## src/rtl/fft_frame_ctrl.sv

```systemverilog
// fft_frame_ctrl
// Frame sequencer for the serial single-bin DFT core and its twiddle ROMs.
// Samples arrive over a valid/ready stream. Each accepted sample is registered
// toward the core, and the twiddle ROM address is advanced so that the
// one-cycle-latency ROM output lines up with core_x_o. The first and last
// sample of every frame are flagged. After the last sample the controller
// waits for the core result and places it in a one-deep output buffer that
// has its own valid/ready handshake.
//
// Optional feature, enabled by defining FFT_FRAME_CTRL_TIMEOUT_EN:
//   A counter runs while the controller waits for the core. If TMO_CYCLES
//   wait cycles pass without core_valid_i, timeout_o is set (sticky) and
//   the controller returns to accepting samples. When the macro is
//   undefined, the wait lasts indefinitely and timeout_o is tied to 0.
//
// Ports:
//   clk, arstn        clock (rising edge), asynchronous active-low reset
//   s_valid_i/s_ready_o/s_x_i
//                     input sample stream, channel 0 in the LSBs
//   rom_addr_o        twiddle ROM address, shared by both ROMs
//   core_valid_o/core_x_o/core_first_o/core_last_o
//                     registered sample and frame markers to the core
//   core_valid_i/core_re_i/core_im_i
//                     result pulse and result data from the core
//   m_valid_o/m_ready_i/m_re_o/m_im_o
//                     buffered result stream
//   frame_cnt_o       number of completed frames, wraps at 16 bits
//   overrun_o         sticky: a core result was lost
//   timeout_o         sticky: the core did not respond (optional feature)
module fft_frame_ctrl #(
  parameter int X_WIDTH      = 16,
  parameter int S_WIDTH      = 32,
  parameter int FRAME_LENGTH = 10,
  parameter int CHANELS      = 2,
  parameter int CORE_LAT     = 2,
  parameter int TMO_CYCLES   = 16,
  localparam int ADDR_W      = $clog2(FRAME_LENGTH)
) (
  input  logic                         clk,
  input  logic                         arstn,
  input  logic                         s_valid_i,
  output logic                         s_ready_o,
  input  logic [CHANELS*X_WIDTH-1:0]   s_x_i,
  output logic [ADDR_W-1:0]            rom_addr_o,
  output logic                         core_valid_o,
  output logic [CHANELS*X_WIDTH-1:0]   core_x_o,
  output logic                         core_first_o,
  output logic                         core_last_o,
  input  logic                         core_valid_i,
  input  logic [CHANELS*S_WIDTH-1:0]   core_re_i,
  input  logic [CHANELS*S_WIDTH-1:0]   core_im_i,
  output logic                         m_valid_o,
  input  logic                         m_ready_i,
  output logic [CHANELS*S_WIDTH-1:0]   m_re_o,
  output logic [CHANELS*S_WIDTH-1:0]   m_im_o,
  output logic [15:0]                  frame_cnt_o,
  output logic                         overrun_o,
  output logic                         timeout_o
);

  localparam logic [ADDR_W-1:0] LAST_ADDR = ADDR_W'(FRAME_LENGTH - 1);

  // Reject parameter sets that cannot form a valid frame or timeout.
  if (FRAME_LENGTH < 2 || TMO_CYCLES < 1 || CORE_LAT < 0) begin : g_param_check
    $error("fft_frame_ctrl: invalid parameters");
  end

  typedef enum logic {
    ST_RUN,
    ST_WAIT
  } state_t;

  state_t state_q, state_d;
  logic   accept;
  logic   result_take;
  logic   tmo_hit;

  assign accept = s_valid_i && s_ready_o;

  // A result is taken only in WAIT, and only if the buffer is free or is being
  // drained in the same cycle. Any other core_valid_i is an overrun.
  assign result_take = (state_q == ST_WAIT) && core_valid_i &&
                       (!m_valid_o || m_ready_i);

  // State register.
  always_ff @(posedge clk or negedge arstn) begin
    if (!arstn) begin
      state_q <= ST_RUN;
    end else begin
      state_q <= state_d;
    end
  end

  // Next-state logic. A core result takes priority over a timeout that
  // occurs in the same cycle.
  always_comb begin
    state_d = state_q;
    case (state_q)
      ST_RUN: begin
        if (accept && rom_addr_o == LAST_ADDR) begin
          state_d = ST_WAIT;
        end
      end
      ST_WAIT: begin
        if (core_valid_i || tmo_hit) begin
          state_d = ST_RUN;
        end
      end
      default: state_d = ST_RUN;
    endcase
  end

  // Sample path, ROM address, result buffer and status.
  // s_ready_o is registered from the next state, so it stays 0 during reset
  // and rises on the first edge after reset is released.
  always_ff @(posedge clk or negedge arstn) begin
    if (!arstn) begin
      s_ready_o    <= 1'b0;
      rom_addr_o   <= '0;
      core_valid_o <= 1'b0;
      core_x_o     <= '0;
      core_first_o <= 1'b0;
      core_last_o  <= 1'b0;
      m_valid_o    <= 1'b0;
      m_re_o       <= '0;
      m_im_o       <= '0;
      frame_cnt_o  <= '0;
      overrun_o    <= 1'b0;
    end else begin
      s_ready_o    <= (state_d == ST_RUN);
      core_valid_o <= accept;
      core_first_o <= accept && (rom_addr_o == '0);
      core_last_o  <= accept && (rom_addr_o == LAST_ADDR);

      if (accept) begin
        core_x_o   <= s_x_i;
        rom_addr_o <= (rom_addr_o == LAST_ADDR) ? '0 : rom_addr_o + 1'b1;
      end else if (tmo_hit) begin
        rom_addr_o <= '0;
      end

      if (result_take) begin
        m_valid_o <= 1'b1;
        m_re_o    <= core_re_i;
        m_im_o    <= core_im_i;
      end else if (m_valid_o && m_ready_i) begin
        m_valid_o <= 1'b0;
      end

      if (state_q == ST_WAIT && core_valid_i) begin
        frame_cnt_o <= frame_cnt_o + 16'd1;
      end

      if (core_valid_i && !result_take) begin
        overrun_o <= 1'b1;
      end
    end
  end

`ifdef FFT_FRAME_CTRL_TIMEOUT_EN
  localparam int TMO_W = $clog2(TMO_CYCLES + 1);

  logic [TMO_W-1:0] tmo_cnt;

  // The counter reads 0 in the first WAIT cycle. When it reaches
  // TMO_CYCLES-1 without a core result, TMO_CYCLES wait cycles have passed.
  assign tmo_hit = (state_q == ST_WAIT) && !core_valid_i &&
                   (tmo_cnt == TMO_W'(TMO_CYCLES - 1));

  // Wait-cycle counter and sticky timeout flag.
  always_ff @(posedge clk or negedge arstn) begin
    if (!arstn) begin
      tmo_cnt   <= '0;
      timeout_o <= 1'b0;
    end else begin
      if (state_q == ST_WAIT && state_d == ST_WAIT) begin
        tmo_cnt <= tmo_cnt + 1'b1;
      end else begin
        tmo_cnt <= '0;
      end
      if (tmo_hit) begin
        timeout_o <= 1'b1;
      end
    end
  end
`else
  assign tmo_hit   = 1'b0;
  assign timeout_o = 1'b0;
`endif

endmodule

```

## config.mk

```make
export PLATFORM = ihp-sg13g2
export DESIGN_NAME = fft_frame_ctrl
export DESIGN_NICKNAME = d
export VERILOG_FILES = /design/src/rtl/fft_frame_ctrl.sv
export SDC_FILE = /design/constraint.sdc
export NUM_CORES = 1
export LEC_CHECK = 0
export BUFFER_PORTS_ARGS = -buffer_cell sg13g2_buf_4
export CORE_MARGIN = 22
export CORE_UTILIZATION = 40
export CTS_CLUSTER_SIZE = 5
export DETAILED_ROUTE_END_ITERATION = 6
export GPL_TIMING_DRIVEN = 0
export PLACE_DENSITY_LB_ADDON = 0.15
export SLEW_MARGIN = 40
export SYNTH_ARGS = -nofsm -noshare
export SYNTH_HDL_FRONTEND = slang
export SYNTH_SLANG_ARGS = --single-unit
export TNS_END_PERCENT = 10
```

## constraint.sdc

```tcl
create_clock -name clk -period 0.9 [get_ports clk]
set_input_delay 0.18 -clock clk [delete_from_list [all_inputs] [get_ports clk]]
set_output_delay 0.18 -clock clk [all_outputs]
set_load 0.02 [all_outputs]
```

## ihp-sg13g2_excerpts/config.mk

```make
# Some lines of ihp-sg13g2/config.mk
# A value set with ?= is a default, which the design's own settings replace.
export DONT_USE_CELLS += \
sg13g2_lgcp_1 \
sg13g2_sighold \
sg13g2_slgcp_1 \
sg13g2_dfrbp_2
export IO_PLACER_V ?= Metal2
export IO_PLACER_H ?= Metal3
export MIN_ROUTING_LAYER    ?= Metal2
export MAX_ROUTING_LAYER    ?= Metal5
```

## ihp-sg13g2_excerpts/tech.lef

```lef
# Some lines of ihp-sg13g2/lef/sg13g2_tech.lef
LAYER Metal2
  TYPE ROUTING ;
  DIRECTION VERTICAL ;
  PITCH 0.48 ;
  WIDTH 0.20 ;
END Metal2
LAYER Metal3
  TYPE ROUTING ;
  DIRECTION HORIZONTAL ;
  PITCH 0.42 ;
  WIDTH 0.20 ;
END Metal3
LAYER Metal4
  TYPE ROUTING ;
  DIRECTION VERTICAL ;
  PITCH 0.48 ;
  WIDTH 0.20 ;
END Metal4
LAYER Metal5
  TYPE ROUTING ;
  DIRECTION HORIZONTAL ;
  PITCH 0.42 ;
  WIDTH 0.20 ;
END Metal5
# Some lines of ihp-sg13g2/lef/sg13g2_stdcell.lef
SITE CoreSite
  CLASS CORE ;
  SIZE 0.48 BY 3.78 ;
END CoreSite
```

## ihp-sg13g2_excerpts/setRC.tcl

```tcl
# Some lines of ihp-sg13g2/setRC.tcl
# kohm/um and pF/um, for estimates until the routed wires are extracted.
set_layer_rc -layer Metal2 -resistance 2.53519E-03 -capacitance 1.69121E-04
set_layer_rc -layer Metal3 -resistance 1.54329E-03 -capacitance 1.82832E-04
set_layer_rc -layer Metal4 -resistance 6.31424E-04 -capacitance 1.66454E-04
set_layer_rc -layer Metal5 -resistance 6.84051E-04 -capacitance 8.57431E-05
set_wire_rc -signal -resistance 2.07259E-03 -capacitance 1.73072E-04
set_wire_rc -clock -resistance 2.48603E-03 -capacitance 1.44812E-04
```

## ihp-sg13g2_excerpts/cells.lib

```liberty
/* Parts of the Liberty data used for synthesis and timing (excerpt, values as in the source). It
   holds, for a selection of cell families, the type with the most instances after synthesis of the
   first run. It also covers part of the worst setup path after synthesis of the first run. Delay
   tables are given for some arcs of that path, cut to the rows and columns near its slews and
   loads. Of an arc's conditions, only those that set its delay on the path are kept. Everything
   else is left out. */
/* ihp-sg13g2/lib/sg13g2_stdcell_typ_1p20V_25C.lib */
library (sg13g2_stdcell_typ_1p20V_25C) {
  delay_model : table_lookup;
  capacitive_load_unit (1,pf);
  leakage_power_unit : "1pW";
  time_unit : "1ns";
  voltage_unit : "1V";
  nom_temperature : 25;
  nom_voltage : 1.2;
  operating_conditions (sg13g2_stdcell_typ_1p20V_25C) {
    process : 1;
    temperature : 25;
    voltage : 1.2;
  }
  lu_table_template (TIMING_DELAY_7x7ds1) {
    variable_1 : input_net_transition;
    variable_2 : total_output_net_capacitance;
  }
  cell (sg13g2_buf_4) {
    area : 14.5152;
    cell_leakage_power : 337.354;
    pin (X) {
      direction : "output";
      function : "A";
      max_capacitance : 1.2;
      timing () {
        related_pin : "A";
        timing_sense : positive_unate;
        timing_type : combinational;
        cell_fall (TIMING_DELAY_7x7ds1) {
          index_1 ("0.0186, 0.0966, 0.174");
          index_2 ("0.001, 0.0936");
          values ( \
            "0.0624446, 0.126646", \
            "0.0998451, 0.165055", \
            "0.124525, 0.191821" \
          );
        }
      }
    }
    pin (A) {
      direction : "input";
      capacitance : 0.00370215;
    }
  }
  cell (sg13g2_dfrbpq_1) {
    area : 48.9888;
    cell_leakage_power : 510.516;
    pin (Q) {
      direction : "output";
      function : "IQ";
      max_capacitance : 0.3;
      timing () {
        related_pin : "CLK";
        timing_sense : non_unate;
        timing_type : rising_edge;
        cell_rise (TIMING_DELAY_7x7ds1) {
          index_1 ("0.0186, 0.0966");
          index_2 ("0.0234, 0.039, 0.0648");
          values ( \
            "0.221556, 0.264872, 0.336742", \
            "0.259702, 0.303134, 0.374646" \
          );
        }
      }
    }
    pin (CLK) {
      direction : "input";
      capacitance : 0.00276968;
    }
    pin (D) {
      direction : "input";
      capacitance : 0.00141962;
    }
    pin (RESET_B) {
      direction : "input";
      capacitance : 0.00508666;
    }
    ff (IQ,IQN) {
      clear : "RESET_B'";
      clocked_on : "CLK";
      next_state : "D";
    }
  }
  cell (sg13g2_mux2_1) {
    area : 18.144;
    cell_leakage_power : 246.339;
    pin (X) {
      direction : "output";
      function : "(!S*A0)+(S*A1)";
      max_capacitance : 0.3;
    }
    pin (A0) {
      direction : "input";
      capacitance : 0.00278055;
    }
    pin (A1) {
      direction : "input";
      capacitance : 0.00288461;
    }
    pin (S) {
      direction : "input";
      capacitance : 0.00505031;
    }
  }
  cell (sg13g2_nand4_1) {
    area : 10.8864;
    pin (Y) {
      direction : "output";
      function : "!(A*B*C*D)";
      max_capacitance : 0.3;
      timing () {
        related_pin : "B";
        timing_sense : negative_unate;
        timing_type : combinational;
        cell_fall (TIMING_DELAY_7x7ds1) {
          index_1 ("0.0186, 0.0966, 0.174");
          index_2 ("0.001, 0.0234");
          values ( \
            "0.0712232, 0.249198", \
            "0.0971045, 0.281225", \
            "0.115536, 0.311595" \
          );
        }
      }
      timing () {
        related_pin : "D";
        timing_sense : negative_unate;
        timing_type : combinational;
        cell_fall (TIMING_DELAY_7x7ds1) {
          index_1 ("0.174, 0.3294");
          index_2 ("0.001, 0.0234, 0.039");
          values ( \
            "0.1265, 0.313436, 0.436884", \
            "0.15249, 0.354015, 0.480567" \
          );
        }
      }
    }
    pin (A) {
      direction : "input";
      capacitance : 0.00287103;
    }
    pin (B) {
      direction : "input";
      capacitance : 0.00301034;
    }
    pin (C) {
      direction : "input";
      capacitance : 0.00302907;
    }
    pin (D) {
      direction : "input";
      capacitance : 0.00299934;
    }
  }
  cell (sg13g2_nor3_2) {
    area : 16.3296;
    pin (Y) {
      direction : "output";
      function : "!(A+B+C)";
      max_capacitance : 0.6;
      timing () {
        related_pin : "B";
        timing_sense : negative_unate;
        timing_type : combinational;
        cell_rise (TIMING_DELAY_7x7ds1) {
          index_1 ("0.0186, 0.0966");
          index_2 ("0.001, 0.0468");
          values ( \
            "0.0646975, 0.269395", \
            "0.0892436, 0.298488" \
          );
        }
      }
    }
    pin (A) {
      direction : "input";
      capacitance : 0.00575969;
    }
    pin (B) {
      direction : "input";
      capacitance : 0.0057518;
    }
    pin (C) {
      direction : "input";
      capacitance : 0.00557185;
    }
  }
  cell (sg13g2_xnor2_1) {
    area : 14.5152;
    cell_leakage_power : 194.767;
    pin (Y) {
      direction : "output";
      function : "!(A^B)";
      max_capacitance : 0.3;
      timing () {
        related_pin : "B";
        timing_sense : positive_unate;
        timing_type : combinational;
        when : "A";
        cell_fall (TIMING_DELAY_7x7ds1) {
          index_1 ("0.0186, 0.0966, 0.174");
          index_2 ("0.001, 0.0234");
          values ( \
            "0.0719399, 0.16319", \
            "0.103958, 0.197621", \
            "0.124748, 0.219568" \
          );
        }
      }
    }
    pin (A) {
      direction : "input";
      capacitance : 0.00562179;
    }
    pin (B) {
      direction : "input";
      capacitance : 0.00508831;
    }
  }
}
```

==> The excerpt's cells in the synthesized netlist of the first run <==
{ "synth_cells_by_type": {"columns": ["cell", "n", "total_area_um2"], "rows": [
  ["dfrbpq_1", 187, 9160.9],
  ["mux2_1", 160, 2903.0],
  ["xnor2_1", 16, 232.2],
  ["buf_4", 12, 174.2],
  ["nand4_1", 4, 43.5],
  ["nor3_2", 1, 16.3],
  ["other types (20)", 60, 526.2],
  ["all cells", 440, 13056.4]
]} }

==> Worst setup path after synthesis of the first run, arc by arc <==
OpenSTA, ideal clock, no wires.
{ "synth_launch": {"path_type": "register to register", "launch_clk_at_ns": 0.0000} }
{ "synth_path_arcs": {"columns": ["cell", "arc", "edges", "input_slew_ns", "fanout", "load_pF", "cell_delay_ns", "t_out_ns"], "rows": [
  ["dfrbpq_1", "CLK->Q", "rise->rise", 0.0000, 3, 0.0288, 0.2273, 0.2273],
  ["nand4_1", "B->Y", "rise->fall", 0.1246, 1, 0.0036, 0.1252, 0.3525],
  ["buf_4", "A->X", "fall->fall", 0.0944, 5, 0.0192, 0.1116, 0.4641],
  ["nor3_2", "B->Y", "fall->rise", 0.0320, 7, 0.0236, 0.1702, 0.6342],
  ["nand4_1", "D->Y", "rise->fall", 0.1949, 1, 0.0051, 0.1643, 0.7985],
  ["xnor2_1", "B->Y", "fall->fall", 0.1129, 1, 0.0014, 0.1101, 0.9087]
]} }
{ "synth_capture": {"t_arrival_ns": 0.9087, "required_ns": 0.7748, "slack_ns": -0.1338} }

==> results_dict.tcl, run 1 <==
set metrics [dict create \
    cts_sinks 187 \
    fin_util 0.773 \
    syn_area_mm2 0.0131 \
    dp.cells 840 \
    nWellTaps 0 \
    timing.final.ws_setup_ps -183 \
    ys_types 26 \
    synth_seq_cells 187 \
    ys_top_cells_by_count "dfrbpq_1 (187), mux2_1 (160), xnor2_1 (16), buf_4 (12), inv_1 (10)" \
    antenna_found_initial 0 \
    cp-startpoint "frame_cnt_o[1]" \
    drt-total-wl_mm 43.1 \
    cts-root-buf "buf_8" \
    critPathArrivalTime_ps 1330 \
    violations "max-fanout violations, negative setup slack" \
    ys_top_cells_by_area "dfrbpq_1 (70%), mux2_1 (22%), xnor2_1 (1.8%)" \
    num_rows 47 \
    cts_tree "built" \
    grt_overflow 0 \
    clockBufferDepth 3 \
    outcome "complete, but fails checks" \
    nNetsFinal 1242 \
    finalHoldViolCount 0 \
    drive_gt1_frac 0.502 \
    power_density_mw_per_mm2 1540 \
    multi_input_area_mm2 0.00358 \
    drv_slew 0 \
    insertion_delay_ps 370 \
    drc 0 \
    ff2ff_setup_slack_ps -180 \
    detail_route.wl_per_cell_um 39.9 \
    drv_fanout 1 \
    via_count 6103 \
    fin_total_pwr_mw 38.1 \
    p_sw_frac 0.238 \
    io_buffers 350 \
    hp-start "core_valid_i" \
    relSlewSlack 0.895 \
    numCtsBuffers 49 \
    seqPwrFrac 0.467 \
    synth_top_area_cell "dfrbpq_1" \
    seq_area_mm2 0.00931 \
    p_sw_mw 9.07 \
    grt_pass1_wl_mm 58.4 \
    gp_congestion 0.634 \
    fin_crit_ps 1080 \
    finalNonFillerCells 1081 \
    drt_iter0_markers 267 \
    start_kind "flip-flop" \
    yosysWarnings 1 \
    fmax_mhz 923 \
    ys_seq_area_frac 0.702 \
    viasPerCell 5.65 \
    p_leak_nw 826 \
    p_comb_frac 0.325 \
    finalClockSkew_ps 5.96 \
    clk_pin_slew_ps 30 \
    syn_avg_cell_area_um2 29.7 \
    first_pass_iters 4 \
    grt_util_all_layers 0.105 \
    synth_top_area_frac 0.702 \
    tns_ps -13690 \
    antenna_cells 0 \
    fp.dieArea_mm2 0.0505 \
    yosysMostFrequentCell "dfrbpq_1" \
    nFillCells 1010 \
    initial_core_util 0.407 \
    coreArea_mm2 0.0321 \
    synth_ff_type "dfrbpq_1" \
    dpl.hpwl_mm 28.6 \
    p_int_mw 29.0 \
    r2r_cells 6 \
    holdPathStages 3 \
    worstSetupPathType "flip-flop to flip-flop" \
    max_cap_viol_count 0 \
    finalCritPeriodShare 1.20 \
    r2r_start "frame_cnt_o[1]" \
    ios 352 \
    syn-instance-count 440 \
    ctsHtreeMaxLevel 5 \
    drt.antenna.violating_nets 0 \
    vdd_drop_max_v 0.0230 \
    grt_pass1_vias 6807 \
    crit_path_end_kind "flip-flop" \
    grt_max_degree 17 \
    r2r_end "frame_cnt_o[10]" \
    clkPwrFrac 0.208 \
    rsz0062_at_grt "yes" \
    crit_path_max_fanout 5 \
    cp.required_ps 1150 \
    tightest_slew_ps 264 \
    syn2layout_area_growth_pct 89.9 \
    setup_viol 124 \
    min_path_type "primary input to flip-flop" \
    fp.dieH_um 225 \
    min_delay_worst_endpoint "frame_cnt_o[1]" \
    synth_nets 605 \
    dieWidth_um 225 \
]
## cell families after synthesis
family	after synthesis	share of synthesized area
AND/OR/NAND/NOR	35	0.0250
flip-flops	187	0.702
AO/OA/AOI/OAI	5	0.00375
multiplexers	160	0.222
XOR/XNOR	19	0.0211
other	1	0.000556
buffers and inverters	33	0.0256
## routing by layer
layer   routed length, um  GRT usage
Metal5                  0          0
Metal2              23800      0.265
Metal3              18400      0.165
Metal4                912    0.00383
## critical path, cell delays in order, from the launching register on
cell and delay [ps]:
dfrbpq_2 200, nand4_1 150, buf_4 130, nor3_2 110
buf_2 130, nand4_1 130, xnor2_1 120
## sequential cells by signal, indices dropped and copies added (netlist names), 4 cells and up
signal,count
core_x_o,32
frame_cnt_o,16
m_im_o,64
m_re_o,64
rom_addr_o,4
## power groups by stage
| stage | Clock (mW) | Combinational (mW) | Sequential, mW |
|---|---|---|---|
| finish | 7.94 | 12.4 | 17.8 |
| global route | 8.34 | 12.9 | 18.0 |
| CTS | 7.92 | 10.7 | 17.1 |
| detailed placement | 0 | 9.71 | 17.1 |
| global placement | 0 | 9.47 | 17.0 |
| floorplan | 0 | 2.49 | 18.6 |
## through the flow
stage / cell area, um^2 / worst slack, ps / hold WS, ps
floorplan: 13100 / -85.0 / 277
global placement: 18200 / -736 / 277
detailed placement: 18500 / -908 / 277
CTS: 23600 / -170 / 1.06
global route: 24800 / -262 / 34.5
finish: 24800 / -183 / 44.7
## cell type report
class	instances	share of cell area
clock buffers	50	0.0610
clock inverters	5	0.00110
plain buffers	22	0.0247
tie cells	1	0.000293
multi-input cells	219	0.144
repair buffers	587	0.391
flip-flops and latches	187	0.375
inverters	10	0.00220
## layout by cell type, fill, tap and decap left out, types with 2 or more instances in the layout
master,synthesis,final
dfrbpq_1,187,106
and2_1,3,2
dlygate4sd3_1,0,161
nand4_1,4,4
nor3_1,2,2
buf_2,5,18
dfrbpq_2,0,81
buf_16,0,38
buf_8,1,132
mux2_1,160,160
nand3_1,8,8
xor2_1,3,3
nand2_1,4,2
nand2_2,0,2
nor2_1,7,6
buf_4,12,266
inv_1,10,15
o21ai_1,3,3
xnor2_1,16,16
buf_1,5,44
## repair_timing
action                                 in CTS  in global routing
endpoints found under the hold margin     158                  3
setup buffers                              20                  7
hold buffers                              158                  3
gates resized for setup                   105                169
setup endpoints to repair                 192                282
pin swaps                                   1                  1
## worst max-delay path by stage
stage | to | slack [ps] | cells after the start
6_report | frame_cnt_o[10] | -180 | 6
5_1_grt | frame_cnt_o[10] | -260 | 6
4_1_cts | m_im_o[15] | -170 | 8
3_5_place_dp | m_im_o[24] | -910 | 9
3_3_place_gp | m_re_o[37] | -740 | 1
2_1_floorplan | frame_cnt_o[15] | -80 | 4
No activity file was read; power rests on OpenSTA's default activity.
==> run 2: changes to the inputs <==
--- a/config.mk
+++ b/config.mk
@@ -5,6 +5,7 @@
 export SDC_FILE = /design/constraint.sdc
 export NUM_CORES = 1
 export LEC_CHECK = 0
+export ABC_AREA = 1
 export BUFFER_PORTS_ARGS = -buffer_cell sg13g2_buf_4
 export CORE_MARGIN = 22
 export CORE_UTILIZATION = 40
==> results_dict.tcl, run 2 <==
set metrics [dict create \
    fin_crit_ps 1270 \
    power_density_mw_per_mm2 1590 \
    holdPathStages 2 \
    io_buffers 350 \
    synth_nets 610 \
    drive_gt1_frac 0.494 \
    yosysWarnings 1 \
    finalClockSkew_ps 9.64 \
    max_cap_viol_count 0 \
    dpl.hpwl_mm 28.3 \
    outcome "complete, but fails checks" \
    p_leak_nw 812 \
    tightest_slew_ps 273 \
    drv_slew 0 \
    drt.antenna.violating_nets 0 \
    critPathArrivalTime_ps 1520 \
    fin_util 0.774 \
    ios 352 \
    viasPerCell 5.59 \
    ys_seq_area_frac 0.708 \
    ctsHtreeMaxLevel 5 \
    metal3WireLength_mm 16.1 \
    fp.dieH_um 224 \
    fmax_mhz 787 \
    drc 0 \
    grt_max_degree 17 \
    timing.final.ws_setup_ps -371 \
    finalHoldViolCount 0 \
    setup_viol 142 \
    detail_route.wl_per_cell_um 38.5 \
    nFillCells 1024 \
    grt_overflow 0 \
    nNetsFinal 1249 \
    antenna_found_initial 0 \
    fp.dieArea_mm2 0.0501 \
    pre_cts_slack_ps -761 \
    violations "max-fanout violations, negative setup slack" \
    metal4_length_um 845 \
    yosysMostFrequentCell "dfrbpq_1" \
    coreArea_mm2 0.0319 \
    rsz0062_at_grt "yes" \
    finalCritPeriodShare 1.41 \
    first_pass_iters 4 \
    grt_pass1_wl_mm 56.6 \
    worstSetupPathType "flip-flop to flip-flop" \
    synth_top_area_frac 0.708 \
    crit_path_max_fanout 3 \
    initial_core_util 0.406 \
    num_rows 47 \
    grt_util_all_layers 0.103 \
    final_cell_mix "buf_4 (272), mux2_1 (160), dlygate4sd3_1 (160), buf_8 (136), dfrbpq_1 (116)" \
    drv_fanout 1 \
    min_path_type "primary input to flip-flop" \
    synth_ff_type "dfrbpq_1" \
    r2r_cells 8 \
    grt_pass1_vias 6471 \
    syn2layout_area_growth_pct 90.8 \
    cp.required_ps 1150 \
    ys_top_cells_by_count "dfrbpq_1 (187), mux2_1 (160), buf_1 (19), inv_1 (17)" \
    cts-root-buf "buf_8" \
    crit_path_end_kind "flip-flop" \
    synth_seq_cells 187 \
    ys_types 21 \
    relSlewSlack 0.891 \
    syn-instance-count 445 \
    vdd_drop_max_v 0.0157 \
    final_common_cell "buf_4" \
    numCtsBuffers 49 \
    multi_input_area_mm2 0.00355 \
    wl_metal2_mm 25.0 \
    drt-total-wl_mm 41.9 \
    start_kind "flip-flop" \
    ys_top_cells_by_area "dfrbpq_1 (71%), mux2_1 (22%), xnor2_1 (1.1%)" \
    reg_top3 "m_im_o (64), m_re_o (64), core_x_o (32)" \
    drt_iter0_markers 254 \
    clockBufferDepth 3 \
    via_count 6077 \
    nWellTaps 0 \
    syn_avg_cell_area_um2 29.1 \
    cts_tree "built" \
    seq_area_mm2 0.00929 \
    dieWidth_um 224 \
    hold_slack_ps 23.2 \
    antenna_cells 0 \
    clk_pin_slew_ps 30 \
    insertion_delay_ps 370 \
    synth_top_area_cell "dfrbpq_1" \
    cts_sinks 187 \
    gp_congestion 0.604 \
    syn_area_mm2 0.0129 \
]
==> run 2: final timing paths <==
| path | slack (ps) | start | end |
|---|---|---|---|
| worst max-delay path | -370 | frame_cnt_o[1] | frame_cnt_o[15] |
| worst min-delay path | 20 | core_im_i[1] | m_im_o[1] |
| worst max register to register | -370 | frame_cnt_o[1] | frame_cnt_o[15] |
| worst min register to register | 280 | frame_cnt_o[15] | frame_cnt_o[15] |
| max in group asynchronous | 50 | arstn | m_re_o[9] |
| min in group asynchronous | 230 | arstn | m_re_o[18] |
==> run 2: cell type report <==
cell class,count,area share
buffer,17,0.0167
clock buffer,50,0.0613
sequential,187,0.376
multi-input combinational,220,0.144
clock inverter,5,0.00110
inverter,18,0.00441
tie,1,0.000294
timing repair buffer,590,0.396
==> run 2: where the power goes <==
group | switching, mW | internal, mW
sequential | 1.78 | 16.3
combinational | 5.05 | 8.23
clock | 2.64 | 5.30
==> run 2: metrics by stage <==
stage	setup TNS, ps	total power, mW	instance area, um^2	instances
2_1_floorplan	-17790	21.7	13000	445
3_3_place_gp	-186850	27.5	18000	795
3_5_place_dp	-121380	27.8	18400	846
4_1_cts	-15530	37.0	23400	1067
5_1_grt	-30660	40.6	24700	1088
6_report	-22110	39.3	24700	1088
==> run 2: logic make-up after synthesis <==
family / share of synthesized area
AND/OR/NAND/NOR: 0.0279
flip-flops: 0.708
other: 0.000561
buffers and inverters: 0.0187
multiplexers: 0.224
AO/OA/AOI/OAI: 0.00659
XOR/XNOR: 0.0135
==> run 2: critical path: stages, from the launching register on <==
cell,delay (ps)
dfrbpq_2,190
nand2_2,50
nor3_2,100
nand4_1,150
nor3_2,140
nand3_1,170
nor3_2,130
nand3_1,120
xnor2_1,100
==> run 2: per-layer routing <==
metal	vias up	global-route usage	part of all wire
Metal1	2995	-	-
Metal2	2991	0.284	0.60
Metal3	91	0.142	0.38
Metal4	0	0.00166	0.020
Metal5	-	0	0
==> run 2: repair_timing <==
item | CTS | global route
gates resized for setup | 121 | 167
hold buffers | 149 | 11
pin swaps | 7 | 4
setup endpoints to repair | 216 | 272
setup buffers | 17 | 12
endpoints found under the hold margin | 149 | 11
==> run 3: changes to the inputs <==
--- a/config.mk
+++ b/config.mk
@@ -9,10 +9,12 @@
 export BUFFER_PORTS_ARGS = -buffer_cell sg13g2_buf_4
 export CORE_MARGIN = 22
 export CORE_UTILIZATION = 40
+export CTS_BUF_LIST = sg13g2_buf_4
 export CTS_CLUSTER_SIZE = 5
 export DETAILED_ROUTE_END_ITERATION = 6
 export GPL_TIMING_DRIVEN = 0
 export PLACE_DENSITY_LB_ADDON = 0.15
+export REMOVE_ABC_BUFFERS = 1
 export SLEW_MARGIN = 40
 export SYNTH_ARGS = -nofsm -noshare
 export SYNTH_HDL_FRONTEND = slang
==> results_dict.tcl, run 3 (same netlist as run 2, synthesis figures left out) <==
set metrics [dict create \
    nWellTaps 0 \
    nNetsFinal 1248 \
    vdd_drop_max_v 0.0210 \
    hold_slack_ps 61.6 \
    clk_pin_slew_ps 50 \
    drive_gt1_frac 0.592 \
    timing.final.ws_setup_ps -381 \
    power_density_mw_per_mm2 1520 \
    finalNonFillerCells 1086 \
    p_sw_frac 0.244 \
    worstSetupPathType "flip-flop to flip-flop" \
    fmax_mhz 780 \
    fin_crit_ps 1280 \
    p_sw_mw 9.27 \
    drv_slew 0 \
    p_comb_frac 0.397 \
    min_path_type "primary input to flip-flop" \
    critPathArrivalTime_ps 1550 \
    max_cap_viol_count 0 \
    drc 0 \
    grt_max_degree 17 \
    grt_pass1_vias 6564 \
    crit_path_end_kind "flip-flop" \
    finalClockSkew_ps 10.5 \
    tightest_slew_ps 249 \
    fp.dieArea_mm2 0.0501 \
    p_int_mw 28.7 \
    dieWidth_um 224 \
    via_count 6071 \
    crit_path_max_fanout 3 \
    final_common_cell "buf_4" \
    finalCritPeriodShare 1.42 \
    rsz0062_at_grt "yes" \
    coreArea_mm2 0.0319 \
    seqPwrFrac 0.496 \
    clkPwrFrac 0.107 \
    drt_iter0_markers 243 \
    antenna_cells 0 \
    violations "max-fanout violations, negative setup slack" \
    cts_tree "built" \
    dpl.hpwl_mm 27.9 \
    drv_fanout 1 \
    cts-root-buf "buf_4" \
    syn2layout_area_growth_pct 93.6 \
    insertion_delay_ps 390 \
    reg_top3 "m_im_o (64), m_re_o (64), core_x_o (32)" \
    relSlewSlack 0.901 \
    first_pass_iters 4 \
    drt.antenna.violating_nets 0 \
    numCtsBuffers 49 \
    finalHoldViolCount 0 \
    setup_viol 149 \
    start_kind "flip-flop" \
    tns_ps -17200 \
    grt_util_all_layers 0.101 \
    grt_pass1_wl_mm 55.9 \
    pre_cts_slack_ps -764 \
    cp.required_ps 1160 \
    detail_route.wl_per_cell_um 38.4 \
    ctsHtreeMaxLevel 5 \
    viasPerCell 5.59 \
    grt_overflow 0 \
    initial_core_util 0.406 \
    drt-total-wl_mm 41.7 \
    final_cell_mix "buf_4 (222), buf_8 (191), dfrbpq_2 (181), dlygate4sd3_1 (161), mux2_1 (160)" \
    p_leak_nw 805 \
    ios 352 \
    clockBufferDepth 3 \
    fp.dieH_um 224 \
    dp.cells 839 \
    antenna_found_initial 0 \
    num_rows 47 \
    outcome "complete, but fails checks" \
    io_buffers 350 \
    cts_sinks 187 \
    gp_congestion 0.605 \
]
==> run 3: cell count changes in the layout (fill, tap and decap cells not counted), moves of 3 or more <==
cell      before  now
buf_4        272  222
buf_1         46   49
dfrbpq_1     116    6
buf_8        136  191
dfrbpq_2      71  181
buf_16        33   23
==> run 3: path summary, 6_finish.rpt <==
| path | start | endpoint | cells after the start | slack [ps] |
|---|---|---|---|---|
| worst max-delay path | frame_cnt_o[1] | frame_cnt_o[15] | 8 | -380 |
| worst min-delay path | s_valid_i | core_first_o | 4 | 60 |
| worst max register to register | frame_cnt_o[1] | frame_cnt_o[15] | 8 | -380 |
| worst min register to register | frame_cnt_o[15] | frame_cnt_o[15] | 1 | 310 |
| max in group asynchronous | arstn | m_im_o[17] | 5 | 50 |
| min in group asynchronous | arstn | m_re_o[55] | 3 | 290 |
==> run 3: area by class of cell <==
| class | instances | area, um^2 |
|---|---|---|
| repair buffers | 606 | 11100 |
| flip-flops and latches | 187 | 9490 |
| fillers | 980 | 6860 |
| multi-input cells | 220 | 3560 |
| clock buffers | 49 | 711 |
| inverters | 18 | 112 |
| clock inverters | 5 | 27.2 |
| tie cells | 1 | 7.26 |
==> run 3: worst max-delay path, cell delays in order, from the launching register on <==
cell and delay, ps:
dfrbpq_2 210, nand2_2 50, nor3_2 80, nand4_1 180, nor3_2 110, nand3_1 140, nor3_2 130, nand3_1 130
xnor2_1 130
==> run 3: power groups by stage <==
| stage | Combinational [mW] | Clock (mW) | Sequential (mW) |
|---|---|---|---|
| 2_1_floorplan | 3.15 | 0 | 19.1 |
| 3_3_place_gp | 10.5 | 0 | 17.4 |
| 3_5_place_dp | 10.2 | 0 | 17.5 |
| 4_1_cts | 12.5 | 4.02 | 17.8 |
| 5_1_grt | 15.7 | 4.44 | 19.1 |
| 6_report | 15.1 | 4.08 | 18.8 |
==> run 3: layer usage <==
layer   routed length [um]  global-route usage  vias to the layer above
Metal1                   -                   -                     2973
Metal2               24500               0.270                     3015
Metal3               16200               0.145                       83
Metal4                 895             0.00235                        0
Metal5                   0                   0                        -
==> run 3: per-stage QoR <==
stage / utilization / power (mW) / area (um^2)
4_1_cts: 0.731 / 34.3 / 23300
5_1_grt: 0.785 / 39.2 / 25000
6_report: 0.785 / 38.0 / 25000
3_3_place_gp: 0.560 / 27.9 / 17900
2_1_floorplan: - / 22.3 / 12800
3_5_place_dp: 0.575 / 27.8 / 18300
==> run 3: timing repair <==
item,4_1_cts,5_1_grt
hold buffers,161,0
resized for setup,241,265
setup buffers,19,20
pin swaps,5,8
hold endpoints to repair,161,0
setup endpoints to repair,283,342
